`src/rtl/pic_bus_if.sv`:
```
// Host-bus front end and ICW/OCW sequencer for the PIC.
// Syncs the async bus, decodes writes, holds config, muxes read-back.
module pic_bus_if #(
  parameter int N_IRQ       = 8,
  parameter int SYNC_STAGES = 2
) (
  input  logic             clk,
  input  logic             rst_n,
  input  logic             cs_n,
  input  logic             wr_n,
  input  logic             rd_n,
  input  logic             a0,
  input  logic [7:0]       din,
  output logic [7:0]       dout,
  output logic             dout_oe,
  input  logic [N_IRQ-1:0] irr,
  input  logic [N_IRQ-1:0] isr,
  input  logic             poll_valid,
  input  logic [2:0]       poll_level,
  output logic [N_IRQ-1:0] imr,
  output logic             init_done,
  output logic             ltim,
  output logic             single,
  output logic [4:0]       vec_base,
  output logic [7:0]       cas_cfg,
  output logic             aeoi,
  output logic             upm,
  output logic             smm,
  output logic             ocw2_stb,
  output logic [2:0]       ocw2_cmd,
  output logic [2:0]       ocw2_lvl,
  output logic             poll_stb
);

  localparam int S = SYNC_STAGES;

  typedef enum logic [2:0] {
    ST_UNINIT,
    ST_ICW2,
    ST_ICW3,
    ST_ICW4,
    ST_READY
  } state_t;

  logic [S-1:0] cs_sh;
  logic [S-1:0] wr_sh;
  logic [S-1:0] rd_sh;
  logic [S-1:0] a0_sh;
  logic [7:0]   din_sh [S];

  logic       cs_s;
  logic       wr_s;
  logic       rd_s;
  logic       a0_s;
  logic [7:0] din_s;

  logic       cs_q;
  logic       wr_q;
  logic       a0_q;
  logic [7:0] din_q;
  logic       wr_arm;
  logic       rd_arm;
  logic       wr_evt;
  logic       wr_a0;
  logic [7:0] wr_dat;
  logic       rd_act_q;

  logic       read_act;
  logic       wr_rise;
  logic       rd_end;
  logic [7:0] rd_word;

  state_t           state;
  state_t           state_nx;
  logic             ic4;
  logic             read_sel;
  logic             poll_pend;

  logic [N_IRQ-1:0] imr_nx;
  logic             init_done_nx;
  logic             ltim_nx;
  logic             single_nx;
  logic             ic4_nx;
  logic [4:0]       vec_base_nx;
  logic [7:0]       cas_cfg_nx;
  logic             aeoi_nx;
  logic             upm_nx;
  logic             smm_nx;
  logic             ocw2_stb_nx;
  logic [2:0]       ocw2_cmd_nx;
  logic [2:0]       ocw2_lvl_nx;
  logic             poll_stb_nx;
  logic             read_sel_nx;
  logic             poll_pend_nx;

  // Strobes reset to "asserted" so a strobe held across reset
  // never looks like a fresh falling edge; cs resets inactive.
  always_ff @(posedge clk or negedge rst_n) begin
    if (!rst_n) begin
      cs_sh <= '1;
      wr_sh <= '0;
      rd_sh <= '0;
      a0_sh <= '0;
      for (int i = 0; i < S; i++) din_sh[i] <= '0;
    end else begin
      cs_sh     <= {cs_sh[S-2:0], cs_n};
      wr_sh     <= {wr_sh[S-2:0], wr_n};
      rd_sh     <= {rd_sh[S-2:0], rd_n};
      a0_sh     <= {a0_sh[S-2:0], a0};
      din_sh[0] <= din;
      for (int i = 1; i < S; i++) din_sh[i] <= din_sh[i-1];
    end
  end

  assign cs_s  = cs_sh[S-1];
  assign wr_s  = wr_sh[S-1];
  assign rd_s  = rd_sh[S-1];
  assign a0_s  = a0_sh[S-1];
  assign din_s = din_sh[S-1];

  // A strobe only counts once its pin has been seen high after reset.
  assign read_act = rd_arm & ~rd_s & ~cs_s & wr_s;
  assign wr_rise  = ~wr_q & wr_s & wr_arm & ~cs_q;
  assign rd_end   = rd_act_q & rd_s;

  // Edge detection; the write event and its data are registered.
  always_ff @(posedge clk or negedge rst_n) begin
    if (!rst_n) begin
      cs_q     <= 1'b1;
      wr_q     <= 1'b0;
      a0_q     <= 1'b0;
      din_q    <= '0;
      wr_arm   <= 1'b0;
      rd_arm   <= 1'b0;
      wr_evt   <= 1'b0;
      wr_a0    <= 1'b0;
      wr_dat   <= '0;
      rd_act_q <= 1'b0;
    end else begin
      cs_q     <= cs_s;
      wr_q     <= wr_s;
      a0_q     <= a0_s;
      din_q    <= din_s;
      wr_arm   <= wr_arm | wr_s;
      rd_arm   <= rd_arm | rd_s;
      wr_evt   <= wr_rise;
      wr_a0    <= a0_q;
      wr_dat   <= din_q;
      rd_act_q <= read_act;
    end
  end

  // Sequencer state and configuration registers.
  always_ff @(posedge clk or negedge rst_n) begin
    if (!rst_n) begin
      state     <= ST_UNINIT;
      imr       <= '1;
      init_done <= 1'b0;
      ltim      <= 1'b0;
      single    <= 1'b0;
      ic4       <= 1'b0;
      vec_base  <= '0;
      cas_cfg   <= '0;
      aeoi      <= 1'b0;
      upm       <= 1'b0;
      smm       <= 1'b0;
      ocw2_stb  <= 1'b0;
      ocw2_cmd  <= '0;
      ocw2_lvl  <= '0;
      poll_stb  <= 1'b0;
      read_sel  <= 1'b0;
      poll_pend <= 1'b0;
    end else begin
      state     <= state_nx;
      imr       <= imr_nx;
      init_done <= init_done_nx;
      ltim      <= ltim_nx;
      single    <= single_nx;
      ic4       <= ic4_nx;
      vec_base  <= vec_base_nx;
      cas_cfg   <= cas_cfg_nx;
      aeoi      <= aeoi_nx;
      upm       <= upm_nx;
      smm       <= smm_nx;
      ocw2_stb  <= ocw2_stb_nx;
      ocw2_cmd  <= ocw2_cmd_nx;
      ocw2_lvl  <= ocw2_lvl_nx;
      poll_stb  <= poll_stb_nx;
      read_sel  <= read_sel_nx;
      poll_pend <= poll_pend_nx;
    end
  end

  // Write decode: ICW1 restarts from any state, else per-state handling.
  always_comb begin
    state_nx     = state;
    imr_nx       = imr;
    init_done_nx = init_done;
    ltim_nx      = ltim;
    single_nx    = single;
    ic4_nx       = ic4;
    vec_base_nx  = vec_base;
    cas_cfg_nx   = cas_cfg;
    aeoi_nx      = aeoi;
    upm_nx       = upm;
    smm_nx       = smm;
    ocw2_stb_nx  = 1'b0;
    ocw2_cmd_nx  = ocw2_cmd;
    ocw2_lvl_nx  = ocw2_lvl;
    poll_stb_nx  = 1'b0;
    read_sel_nx  = read_sel;
    poll_pend_nx = poll_pend;

    if (rd_end && poll_pend) begin
      poll_pend_nx = 1'b0;
      poll_stb_nx  = 1'b1;
    end

    if (wr_evt) begin
      if (!wr_a0 && wr_dat[4]) begin
        state_nx     = ST_ICW2;
        init_done_nx = 1'b0;
        imr_nx       = '0;
        smm_nx       = 1'b0;
        aeoi_nx      = 1'b0;
        upm_nx       = 1'b0;
        read_sel_nx  = 1'b0;
        poll_pend_nx = 1'b0;
        ltim_nx      = wr_dat[3];
        single_nx    = wr_dat[1];
        ic4_nx       = wr_dat[0];
      end else begin
        case (state)
          ST_ICW2: begin
            if (wr_a0) begin
              vec_base_nx = wr_dat[7:3];
              if (!single) begin
                state_nx = ST_ICW3;
              end else if (ic4) begin
                state_nx = ST_ICW4;
              end else begin
                state_nx     = ST_READY;
                init_done_nx = 1'b1;
              end
            end
          end
          ST_ICW3: begin
            if (wr_a0) begin
              cas_cfg_nx = wr_dat;
              if (ic4) begin
                state_nx = ST_ICW4;
              end else begin
                state_nx     = ST_READY;
                init_done_nx = 1'b1;
              end
            end
          end
          ST_ICW4: begin
            if (wr_a0) begin
              aeoi_nx      = wr_dat[1];
              upm_nx       = wr_dat[0];
              state_nx     = ST_READY;
              init_done_nx = 1'b1;
            end
          end
          ST_READY: begin
            if (wr_a0) begin
              imr_nx = wr_dat[N_IRQ-1:0];
            end else if (!wr_dat[3]) begin
              ocw2_stb_nx = 1'b1;
              ocw2_cmd_nx = wr_dat[7:5];
              ocw2_lvl_nx = wr_dat[2:0];
            end else begin
              if (wr_dat[1]) read_sel_nx  = wr_dat[0];
              if (wr_dat[6]) smm_nx       = wr_dat[5];
              if (wr_dat[2]) poll_pend_nx = 1'b1;
            end
          end
          default: ;
        endcase
      end
    end
  end

  // Read-back mux; poll word takes priority, narrow registers zero-pad.
  always_comb begin
    rd_word = '0;
    if (poll_pend) begin
      rd_word = {poll_valid, 4'b0000, poll_level};
    end else if (a0_s) begin
      rd_word[N_IRQ-1:0] = imr;
    end else if (read_sel) begin
      rd_word[N_IRQ-1:0] = isr;
    end else begin
      rd_word[N_IRQ-1:0] = irr;
    end
    dout    = read_act ? rd_word : 8'h00;
    dout_oe = read_act;
  end

endmodule

```
`config.mk`:
```
export PLATFORM = ihp-sg13g2
export DESIGN_NAME = pic_bus_if
export DESIGN_NICKNAME = d
export VERILOG_FILES = /design/src/rtl/pic_bus_if.sv
export SDC_FILE = /design/constraint.sdc
export NUM_CORES = 1
export LEC_CHECK = 0
export BUFFER_PORTS_ARGS = -buffer_cell sg13g2_buf_2
export CORE_MARGIN = 20
export CORE_UTILIZATION = 45
export DETAILED_ROUTE_END_ITERATION = 8
export MAX_ROUTING_LAYER = Metal4
export PLACE_DENSITY = 0.7
export REMOVE_ABC_BUFFERS = 1
export SKIP_LAST_GASP = 1
export SYNTH_ARGS = -nofsm -noshare
export SYNTH_HDL_FRONTEND = slang
export SYNTH_SLANG_ARGS = --single-unit
```
`constraint.sdc`:
```
create_clock -name clk -period 1.2 [get_ports clk]
set_clock_uncertainty 0.05 [all_clocks]
set_input_delay 0.3 -clock clk [delete_from_list [all_inputs] [get_ports clk]]
set_output_delay 0.3 -clock clk [all_outputs]
set_load 0.02 [all_outputs]
```
==> results of run 1 <==
-- layer usage --
metal | part of all wire | vias up | track usage
Metal4 | 0.014 | 0 | 0
Metal1 | - | 1257 | -
Metal3 | 0.45 | 35 | 0.09441
Metal2 | 0.54 | 1022 | 0.1476
Metal5 | 0 | - | -
-- logic make-up after synthesis --
logic type	Yosys count	synth area share
mux	29	0.08639
simple gates	51	0.07805
flops	89	0.7158
compound gates	53	0.08278
buf+inv	31	0.03694
-- final cells by class --
type	count	area share
sequential	89	0.5590
multi-input combinational	133	0.1954
timing repair buffer	141	0.1762
clock buffer	17	0.05014
inverter	20	0.01439
clock inverter	7	0.004875
-- sequential cells by signal, summed over array words and instances, names as in the netlist, 2 cells and up --
| register | count |
|---|---|
| rd_sh | 2 |
| wr_sh | 2 |
| wr_dat | 8 |
| cs_sh | 2 |
| din_s | 8 |
| ocw2_lvl | 3 |
| din_q | 8 |
| vec_base | 5 |
| ocw2_cmd | 3 |
| din_sh | 8 |
| cas_cfg | 8 |
| state | 3 |
| a0_sh | 2 |
| imr | 8 |
-- final timing paths --
kind / depth (start not counted) / to / slack, ns / start
min in group asynchronous: 1 / din_sh[14] / 0.17 / rst_n
worst max register to register: 12 / rd_act_q / -0.01 / cs_sh[1]
worst min-delay path: 0 / cs_sh[1] / 0.14 / cs_sh[0]
max in group asynchronous: 3 / cas_cfg[7] / 0.61 / rst_n
worst max-delay path: 5 / dout[6] / -0.24 / read_sel
worst min register to register: 0 / cs_sh[1] / 0.14 / cs_sh[0]
-- power groups by stage --
stage | registers [uW] | logic (uW) | clock network (uW)
6_report | 4540 | 852 | 1730
5_1_grt | 4560 | 929 | 1880
4_1_cts | 4540 | 857 | 1770
3_5_place_dp | 4570 | 821 | 0
3_3_place_gp | 4560 | 806 | 0
2_1_floorplan | 4640 | 344 | 0
-- cell usage in the layout, fill, tap and decap left out, types with 3 or more instances in the layout --
cell and count:
inv_1 25, nand2_1 18, and2_1 4, a21oi_1 14, and3_1 3, a22oi_1 5, nor2b_1 3, nor3_2 4
buf_8 21, dfrbpq_2 5, o21ai_1 31, mux2_1 29, buf_2 86, dlygate4sd3_1 12, buf_1 37, nand4_1 5
dfrbpq_1 84
-- stage by stage --
| stage | util | instance area [um^2] | setup TNS [ns] | cells |
|---|---|---|---|---|
| 2_1_floorplan | - | 5975 | 0 | 242 |
| 6_report | 0.5934 | 7816 | -1.794 | 407 |
| 5_1_grt | 0.5934 | 7816 | -2.531 | 407 |
| 3_3_place_gp | 0.5314 | 7000 | 0 | 356 |
| 3_5_place_dp | 0.5314 | 7000 | 0 | 356 |
| 4_1_cts | 0.5879 | 7744 | -1.759 | 400 |
-- timing repair --
item	CTS	global route
pin swaps	5	1
setup endpoints to repair	9	9
setup buffers	9	6
hold buffers	11	1
gates resized for setup	12	4
endpoints found under the hold margin	11	1
==> metrics.txt, run 1 <==
status complete, but fails checks; failing checks max-fanout violations, negative setup slack; Hold Crit Class register to register; Port Buffers 77; via count roughly 2,300; fmax 694.3 MHz; drt pass-1 iters 4; TritonCTS buffer count 17; fin crit share 1.200; share of post-route cells with drive strength above 1 0.2998; max cap viols 0; Final nets 436; critical path class register to primary output; Overflow after GRT 0; placed wire-length estimate about 7.7 mm; Worst EP arrival around 1.1 ns; cell-internal power 5800 uW; cell area after synthesis around 6100 um^2; Sw Share 0.1850; worst slack at placement 0.05131 ns; Die W 156.3 um; I/O Pins 78; maximum vdd drop 15.81 mV; clk buf depth 2; Synth warnings 1; family with the most delay on the worst path flip-flops; vias per cell about 5.7; GRT Util Overall 0.08196; Hold Vio Cnt, Final 0; Distinct cells, synth 27; unrepaired setup endpoints after global routing true; total power draw 7117 uW; crit-path max FO 6; CP peak stage delay 0.20 ns; Rel. slew slack 0.9059; CTS tree done; crit-path cells buf_8 > mux2_1 > o21ai_1 > nor3_2 > buf_2; clk sink count 89; Syn Area/Cell ~24 um^2; dominant cell type by area after synthesis dfrbpq_1; CP endpoint kind primary output; Psw 1316 uW; CP required approximately 0.85 ns; slowest CP cell dfrbpq_2; Post-synth top flop dfrbpq_1; global-route wire length before repair 15.88 mm; top cells by count, synth 89 x dfrbpq_1, 31 x o21ai_1, 29 x mux2_1, 20 x inv_1, 18 x nand2_1; Tap Count 0; Core Box Area 13,170 um^2; root buffer cell buf_4; total wire length 10.44 mm; # fillers 651; initial antenna violation count 0; Metal2 WL 5.601 mm; final worst slack -0.2403 ns; most used standard cell by instance count after synthesis dfrbpq_1; WL Metal4 between 100 and 150 um; vias in the first global route around 2,400; PwrDens just over 900 nW/um^2; Clk network pwr share 0.243; Reg area 4369 um^2; worst hold slack 0.1423 ns; area of the multi-input gates 1528 um^2; Flop pwr share 0.637; Least-Margin Pin Slew roughly 0.24 ns; height of the die about 160 um; area share of the largest cell type after synthesis 0.7158; Final min period ~1.4 ns; ANT nets after route 0; Detailed Route Iter0 Violations 125; Leak Pwr just under 0.4 uW; Startpoint Class register; antenna cell count 0; Metal3 WL between 4 and 5 mm; Initial Util 0.4624; power share of the combinational group 0.120; synth top area cells dfrbpq_1 72%, mux2_1 8.6%, o21ai_1 4.6%; Post-Syn Instances 253; gpl congestion just over 0.6; residual DRC count 0; final setup vio count 10; area grow syn2layout 28.33%; per-cell routed wire length 25.65 um; DIE AREA roughly 24,000 um^2; flops & latches, synth between 80 and 90; Final Max Slew Viols 0; pin count of the biggest net entering global routing 17; Clock Pin Slew Worst Setup and Hold Paths 0.04 ns; post-synthesis sequential area ratio 0.7158; H-tree depth 4; clock latency on the worst-skew pair 0.34 ns; Worst Path Buf+Inv 2; max-fanout violation count 1; cell row count 30
(Power assumes the default switching activity.)
==> run 2: changes to the inputs <==
- BUFFER_PORTS_ARGS: -buffer_cell sg13g2_buf_2 -> -buffer_cell sg13g2_buf_4
- SLEW_MARGIN: not set -> 20
==> metrics.txt, run 2 (synthesis results as in run 1) <==
status complete, but fails checks (unchanged); failing checks max-fanout violations, negative setup slack (unchanged); share of post-route cells with drive strength above 1 0.3030 (was 0.2998); crit-path max FO 8 (was 6); most used cell, CP buf_4; cell-internal power 5917 uW (was 5800 uW); initial antenna violation count 0 (unchanged); Overflow after GRT 0 (unchanged); Clock Pin Slew Worst Setup and Hold Paths 0.03 ns (was 0.04 ns); Metal2 WL 5.811 mm (was 5.601 mm); per-cell routed wire length 26.54 um (was 25.65 um); Final min period 1.435 ns (was 1.440 ns); root buffer cell buf_4 (unchanged); Psw 1334 uW (was 1316 uW); Metal3 WL 4.655 mm (was 4.688 mm); height of the die 156.3 um (unchanged); fin crit share 1.196 (was 1.200); Hold Vio Cnt, Final 0 (unchanged); TritonCTS buffer count 17 (unchanged); CP endpoint kind primary output (unchanged); Clk network pwr share 0.239 (was 0.243); vias per cell 5.697 (was 5.686); placed cell area 7419 um^2 (was 7000 um^2); total power draw 7251 uW (was 7117 uW); Initial Util 0.4624 (unchanged); clk buf depth 2 (unchanged); pin count of the biggest net entering global routing 17 (unchanged); Final nets 425 (was 436); placed wire-length estimate 8.038 mm (was 7.672 mm); Rel. slew slack 0.9068 (was 0.9059); area grow syn2layout 33.27% (was 28.33%); Sw Share 0.1839 (was 0.1850); max-fanout violation count 1 (unchanged); post-route cell area 8118 um^2 (was 7816 um^2); clk sink count 89 (unchanged); PwrDens 893.3 nW/um^2 (was 910.5 nW/um^2); residual DRC count 0 (unchanged); Final Max Slew Viols 0 (unchanged); critical path class register to primary output (unchanged); WL Metal4 43 um (was 149 um); Leak Pwr 0.3849 uW (was 0.3949 uW); Core Box Area 13,170 um^2 (unchanged); Worst EP arrival 1.08 ns (was 1.09 ns); Detailed Route Iter0 Violations 103 (was 125); CP required 0.85 ns (about the same); power share of the combinational group 0.135 (was 0.120); H-tree depth 4 (unchanged); Port Buffers 77 (unchanged); Die W 156.3 um (unchanged); family with the most delay on the worst path buffers and inverters (was flip-flops); slowest CP cell dfrbpq_2 (unchanged); total wire length 10.51 mm (was 10.44 mm); vias in the first global route 2,414 (was 2,448); Tap Count 0 (unchanged); DIE AREA 24,440 um^2 (unchanged); via count 2,256 (was 2,314); cell row count 30 (unchanged); gpl congestion 0.6165 (was 0.6130); most common cell after layout, fill and taps aside dfrbpq_1 (was buf_2); fin util 0.6163 (was 0.5934); most frequent cells in the layout 86 x dfrbpq_1, 78 x buf_4, 31 x o21ai_1 (was 86 x buf_2, 84 x dfrbpq_1, 37 x buf_1); worst slack at placement 0.02318 ns (was 0.05131 ns); I/O Pins 78 (unchanged); antenna cell count 0 (unchanged); global-route wire length before repair 16.06 mm (was 15.88 mm); max cap viols 0 (unchanged); maximum vdd drop 10.33 mV (was 15.81 mV); CTS tree done (unchanged); crit-path cells inv_2 > nand4_1 > buf_4 > nor3_2 > buf_4 (was buf_8 > mux2_1 > o21ai_1 > nor3_2 > buf_2); Startpoint Class register (unchanged); clock latency on the worst-skew pair 0.33 ns (was 0.34 ns); final setup vio count 9 (was 10); Flop pwr share 0.626 (was 0.637); ANT nets after route 0 (unchanged); final worst slack -0.2348 ns (was -0.2403 ns); unrepaired setup endpoints after global routing true (unchanged); Worst Path Buf+Inv 3 (was 2); GRT Util Overall 0.08316 (was 0.08196); drt pass-1 iters 4 (unchanged); Least-Margin Pin Slew 0.2337 ns (was 0.2359 ns); Setup TNS Final -1.864 ns (was -1.794 ns); Hold Crit Class primary input to register (was register to register); CP peak stage delay 0.19 ns (was 0.20 ns); fmax 697.0 MHz (was 694.3 MHz)
run 2: cell type report:
| class | instances | area, um^2 |
|---|---|---|
| Sequential cell | 89 | 4365 |
| Fill cell | 628 | 5055 |
| Inverter | 20 | 112.5 |
| Multi-Input combinational cell | 133 | 1540 |
| Clock buffer | 17 | 391.9 |
| Timing Repair Buffer | 130 | 1669 |
| Clock inverter | 7 | 38.10 |
run 2: stage by stage:
step / cells / hold slack [ns]
after floorplan: 242 / 0.1336
after global placement: 357 / 0.1340
after detailed placement: 357 / 0.1342
after CTS: 396 / 0.02472
after global routing: 396 / 0.02239
final: 396 / 0.03693
run 2: routing by layer:
| layer | global-route usage | vias up | share of wire |
|---|---|---|---|
| Metal1 | - | 1232 | - |
| Metal2 | 0.1516 | 1014 | 0.55 |
| Metal3 | 0.09441 | 10 | 0.44 |
| Metal4 | 0 | 0 | 0.0041 |
| Metal5 | - | - | 0 |
run 2: power groups by stage:
| stage | Combinational (uW) | Sequential, uW | Clock, uW |
|---|---|---|---|
| after floorplan | 344 | 4640 | 0 |
| after global placement | 943 | 4570 | 0 |
| after detailed placement | 956 | 4580 | 0 |
| after CTS | 994 | 4540 | 1760 |
| after global routing | 1060 | 4570 | 1870 |
| final | 981 | 4540 | 1730 |
run 2: final timing paths:
| check | startpoint | end | slack (ns) | depth (start not counted) |
|---|---|---|---|---|
| worst max-delay path | rd_sh[1] | dout[6] | -0.23 | 5 |
| worst min-delay path | cs_n | cs_sh[0] | 0.04 | 2 |
| worst max register to register | state[1] | ocw2_cmd[2] | 0.10 | 5 |
| worst min register to register | wr_sh[0] | wr_sh[1] | 0.14 | 0 |
| max in group asynchronous | rst_n | wr_dat[5] | 0.57 | 3 |
| min in group asynchronous | rst_n | din_sh[15] | 0.13 | 1 |
run 2: timing repair:
action,4_1_cts,5_1_grt
setup buffers,4,5
setup endpoints to repair,9,9
gates resized for setup,12,1
hold buffers,11,0
pin swaps,8,2
hold endpoints to repair,11,0
run 2: worst reg2reg max path, stage by stage (launching register included):
cell and delay [ns]:
dfrbpq_1 0.22, nor2_2 0.14, and2_1 0.14, nand3_1 0.09, buf_1 0.18, mux2_1 0.16
==> run 3: changes to the inputs <==
- PLACE_DENSITY: 0.7 -> 0.72
==> metrics.txt, run 3 (synthesis results as in run 1) <==
status complete, but fails checks (unchanged); failing checks max-fanout violations, negative setup slack (unchanged); DIE AREA 24,440 um^2 (unchanged); Metal2 WL 5.737 mm (was 5.811 mm); Final nets 423 (was 425); Flop pwr share 0.627 (was 0.626); fmax 683.9 MHz (was 697.0 MHz); Hold Crit Class primary input to register (unchanged); clk sink count 89 (unchanged); Port Buffers 77 (unchanged); most frequent cells in the layout 84 x dfrbpq_1, 79 x buf_4, 31 x o21ai_1 (was 86 x dfrbpq_1, 78 x buf_4, 31 x o21ai_1); root buffer cell buf_4 (unchanged); TritonCTS buffer count 17 (unchanged); Tap Count 0 (unchanged); GRT Util Overall 0.08511 (was 0.08316); Metal3 WL 4.757 mm (was 4.655 mm); final setup vio count 9 (unchanged); max-fanout violation count 1 (unchanged); gpl congestion 0.6235 (was 0.6165); pin count of the biggest net entering global routing 17 (unchanged); via count 2,257 (was 2,256); vias in the first global route 2,446 (was 2,414); worst slack at placement 0.04958 ns (was 0.02318 ns); height of the die 156.3 um (unchanged); Worst EP arrival 1.11 ns (was 1.08 ns); final worst slack -0.2621 ns (was -0.2348 ns); CTS tree done (unchanged); WL Metal4 143 um (was 43 um); Core Box Area 13,170 um^2 (unchanged); I/O Pins 78 (unchanged); Final Max Slew Viols 0 (unchanged); most common cell after layout, fill and taps aside dfrbpq_1 (unchanged); CP required 0.85 ns (about the same); total power draw 7253 uW (was 7251 uW); global-route wire length before repair 16.31 mm (was 16.06 mm); drt pass-1 iters 4 (unchanged); maximum vdd drop 8.675 mV (was 10.33 mV); r2r setup slk 0.10 ns (about the same); power share of the combinational group 0.134 (was 0.135); clock latency on the worst-skew pair 0.33 ns (about the same); Sw Share 0.1843 (was 0.1839); CP endpoint kind primary output (unchanged); Worst R2R Path Depth 4 (was 5); initial antenna violation count 0 (unchanged); max cap viols 0 (unchanged); Rel. slew slack 0.8981 (was 0.9068); H-tree depth 4 (unchanged); PwrDens 893.5 nW/um^2 (was 893.3 nW/um^2); vias per cell 5.728 (was 5.697); Initial Util 0.4624 (unchanged); Clock Pin Slew Worst Setup and Hold Paths 0.03 ns (about the same); Overflow after GRT 0 (unchanged); Final min period 1.462 ns (was 1.435 ns); top routing layer used Metal4 (unchanged); Startpoint Class register (unchanged); total wire length 10.64 mm (was 10.51 mm); cell-internal power 5916 uW (was 5917 uW); antenna cell count 0 (unchanged); cell row count 30 (unchanged); reg-to-reg endpoint vec_base[0] (was ocw2_cmd[2]); Die W 156.3 um (unchanged); placed wire-length estimate 8.209 mm (was 8.038 mm); unrepaired setup endpoints after global routing true (unchanged); crit-path max FO 6 (was 8); per-cell routed wire length 27.00 um (was 26.54 um); ANT nets after route 0 (unchanged); Detailed Route Iter0 Violations 126 (was 103); Leak Pwr 0.3883 uW (was 0.3849 uW); Reg-to-Reg Start wr_a0 (was state[1]); Least-Margin Pin Slew 0.2555 ns (was 0.2337 ns); fin crit share 1.218 (was 1.196); hold path cells 2 (unchanged); Psw 1337 uW (was 1334 uW); Hold Vio Cnt, Final 0 (unchanged); share of post-route cells with drive strength above 1 0.3020 (was 0.3030); area grow syn2layout 33.27% (unchanged); clk buf depth 2 (unchanged); residual DRC count 0 (unchanged); Hold Path Origin cs_n (unchanged); hold worst-path end cs_sh[0] (unchanged); critical path class register to primary output (unchanged); Clk network pwr share 0.239 (about the same)
run 3: worst max-delay path by stage:
| stage | startpoint | end | slack [ns] | cells after the start |
|---|---|---|---|---|
| 2_1_floorplan | rd_sh[1] | dout[3] | 0.03 | 3 |
| 3_3_place_gp | rd_sh[1] | dout[6] | 0.07 | 5 |
| 3_5_place_dp | rd_sh[1] | dout[3] | 0.05 | 5 |
| 4_1_cts | read_sel | dout[7] | -0.26 | 5 |
| 5_1_grt | read_sel | dout[0] | -0.31 | 5 |
| 6_report | read_sel | dout[7] | -0.26 | 5 |
run 3: layer usage:
metal / up-vias / global-route usage
Metal1: 1231 / -
Metal2: 990 / 0.1546
Metal3: 36 / 0.09702
Metal4: 0 / 0
Metal5: - / -
run 3: critical path, stage by stage, from the launching register on:
cell and delay, ns:
dfrbpq_2 0.20, buf_8 0.09, mux2_1 0.15, o21ai_1 0.12, a21oi_1 0.11, buf_4 0.11
run 3: power by group through the flow:
stage | Clock [uW] | Sequential, uW | Combinational, uW
6_report | 1730 | 4550 | 971
5_1_grt | 1880 | 4580 | 1050
4_1_cts | 1770 | 4550 | 984
3_5_place_dp | 0 | 4590 | 950
3_3_place_gp | 0 | 4580 | 931
2_1_floorplan | 0 | 4640 | 344
run 3: stage by stage:
stage / TNS [ns] / hold WS [ns] / instances / util / instance area (um^2)
finish: -1.611 / 0.03313 / 394 / 0.6163 / 8118
global route: -2.256 / 0.0006794 / 394 / 0.6163 / 8118
CTS: -1.701 / 0.02052 / 393 / 0.6154 / 8107
detailed placement: 0 / 0.1342 / 355 / 0.5641 / 7430
global placement: 0 / 0.1342 / 355 / 0.5641 / 7430
floorplan: 0 / 0.1336 / 242 / - / 5975
run 3: layout make-up:
class                           count  area, um^2
Fill cell                         621        5055
Sequential cell                    89        4369
Timing Repair Buffer              128        1673
Multi-Input combinational cell    133        1535
Clock buffer                       17       391.9
Inverter                           20       110.7
Clock inverter                      7       38.10
run 3: timing repair:
action	in CTS	in global routing
resized for setup	11	2
pin swaps	7	6
endpoints found under the setup margin	9	9
hold buffers	11	0
setup buffers	3	1
endpoints found under the hold margin	11	0
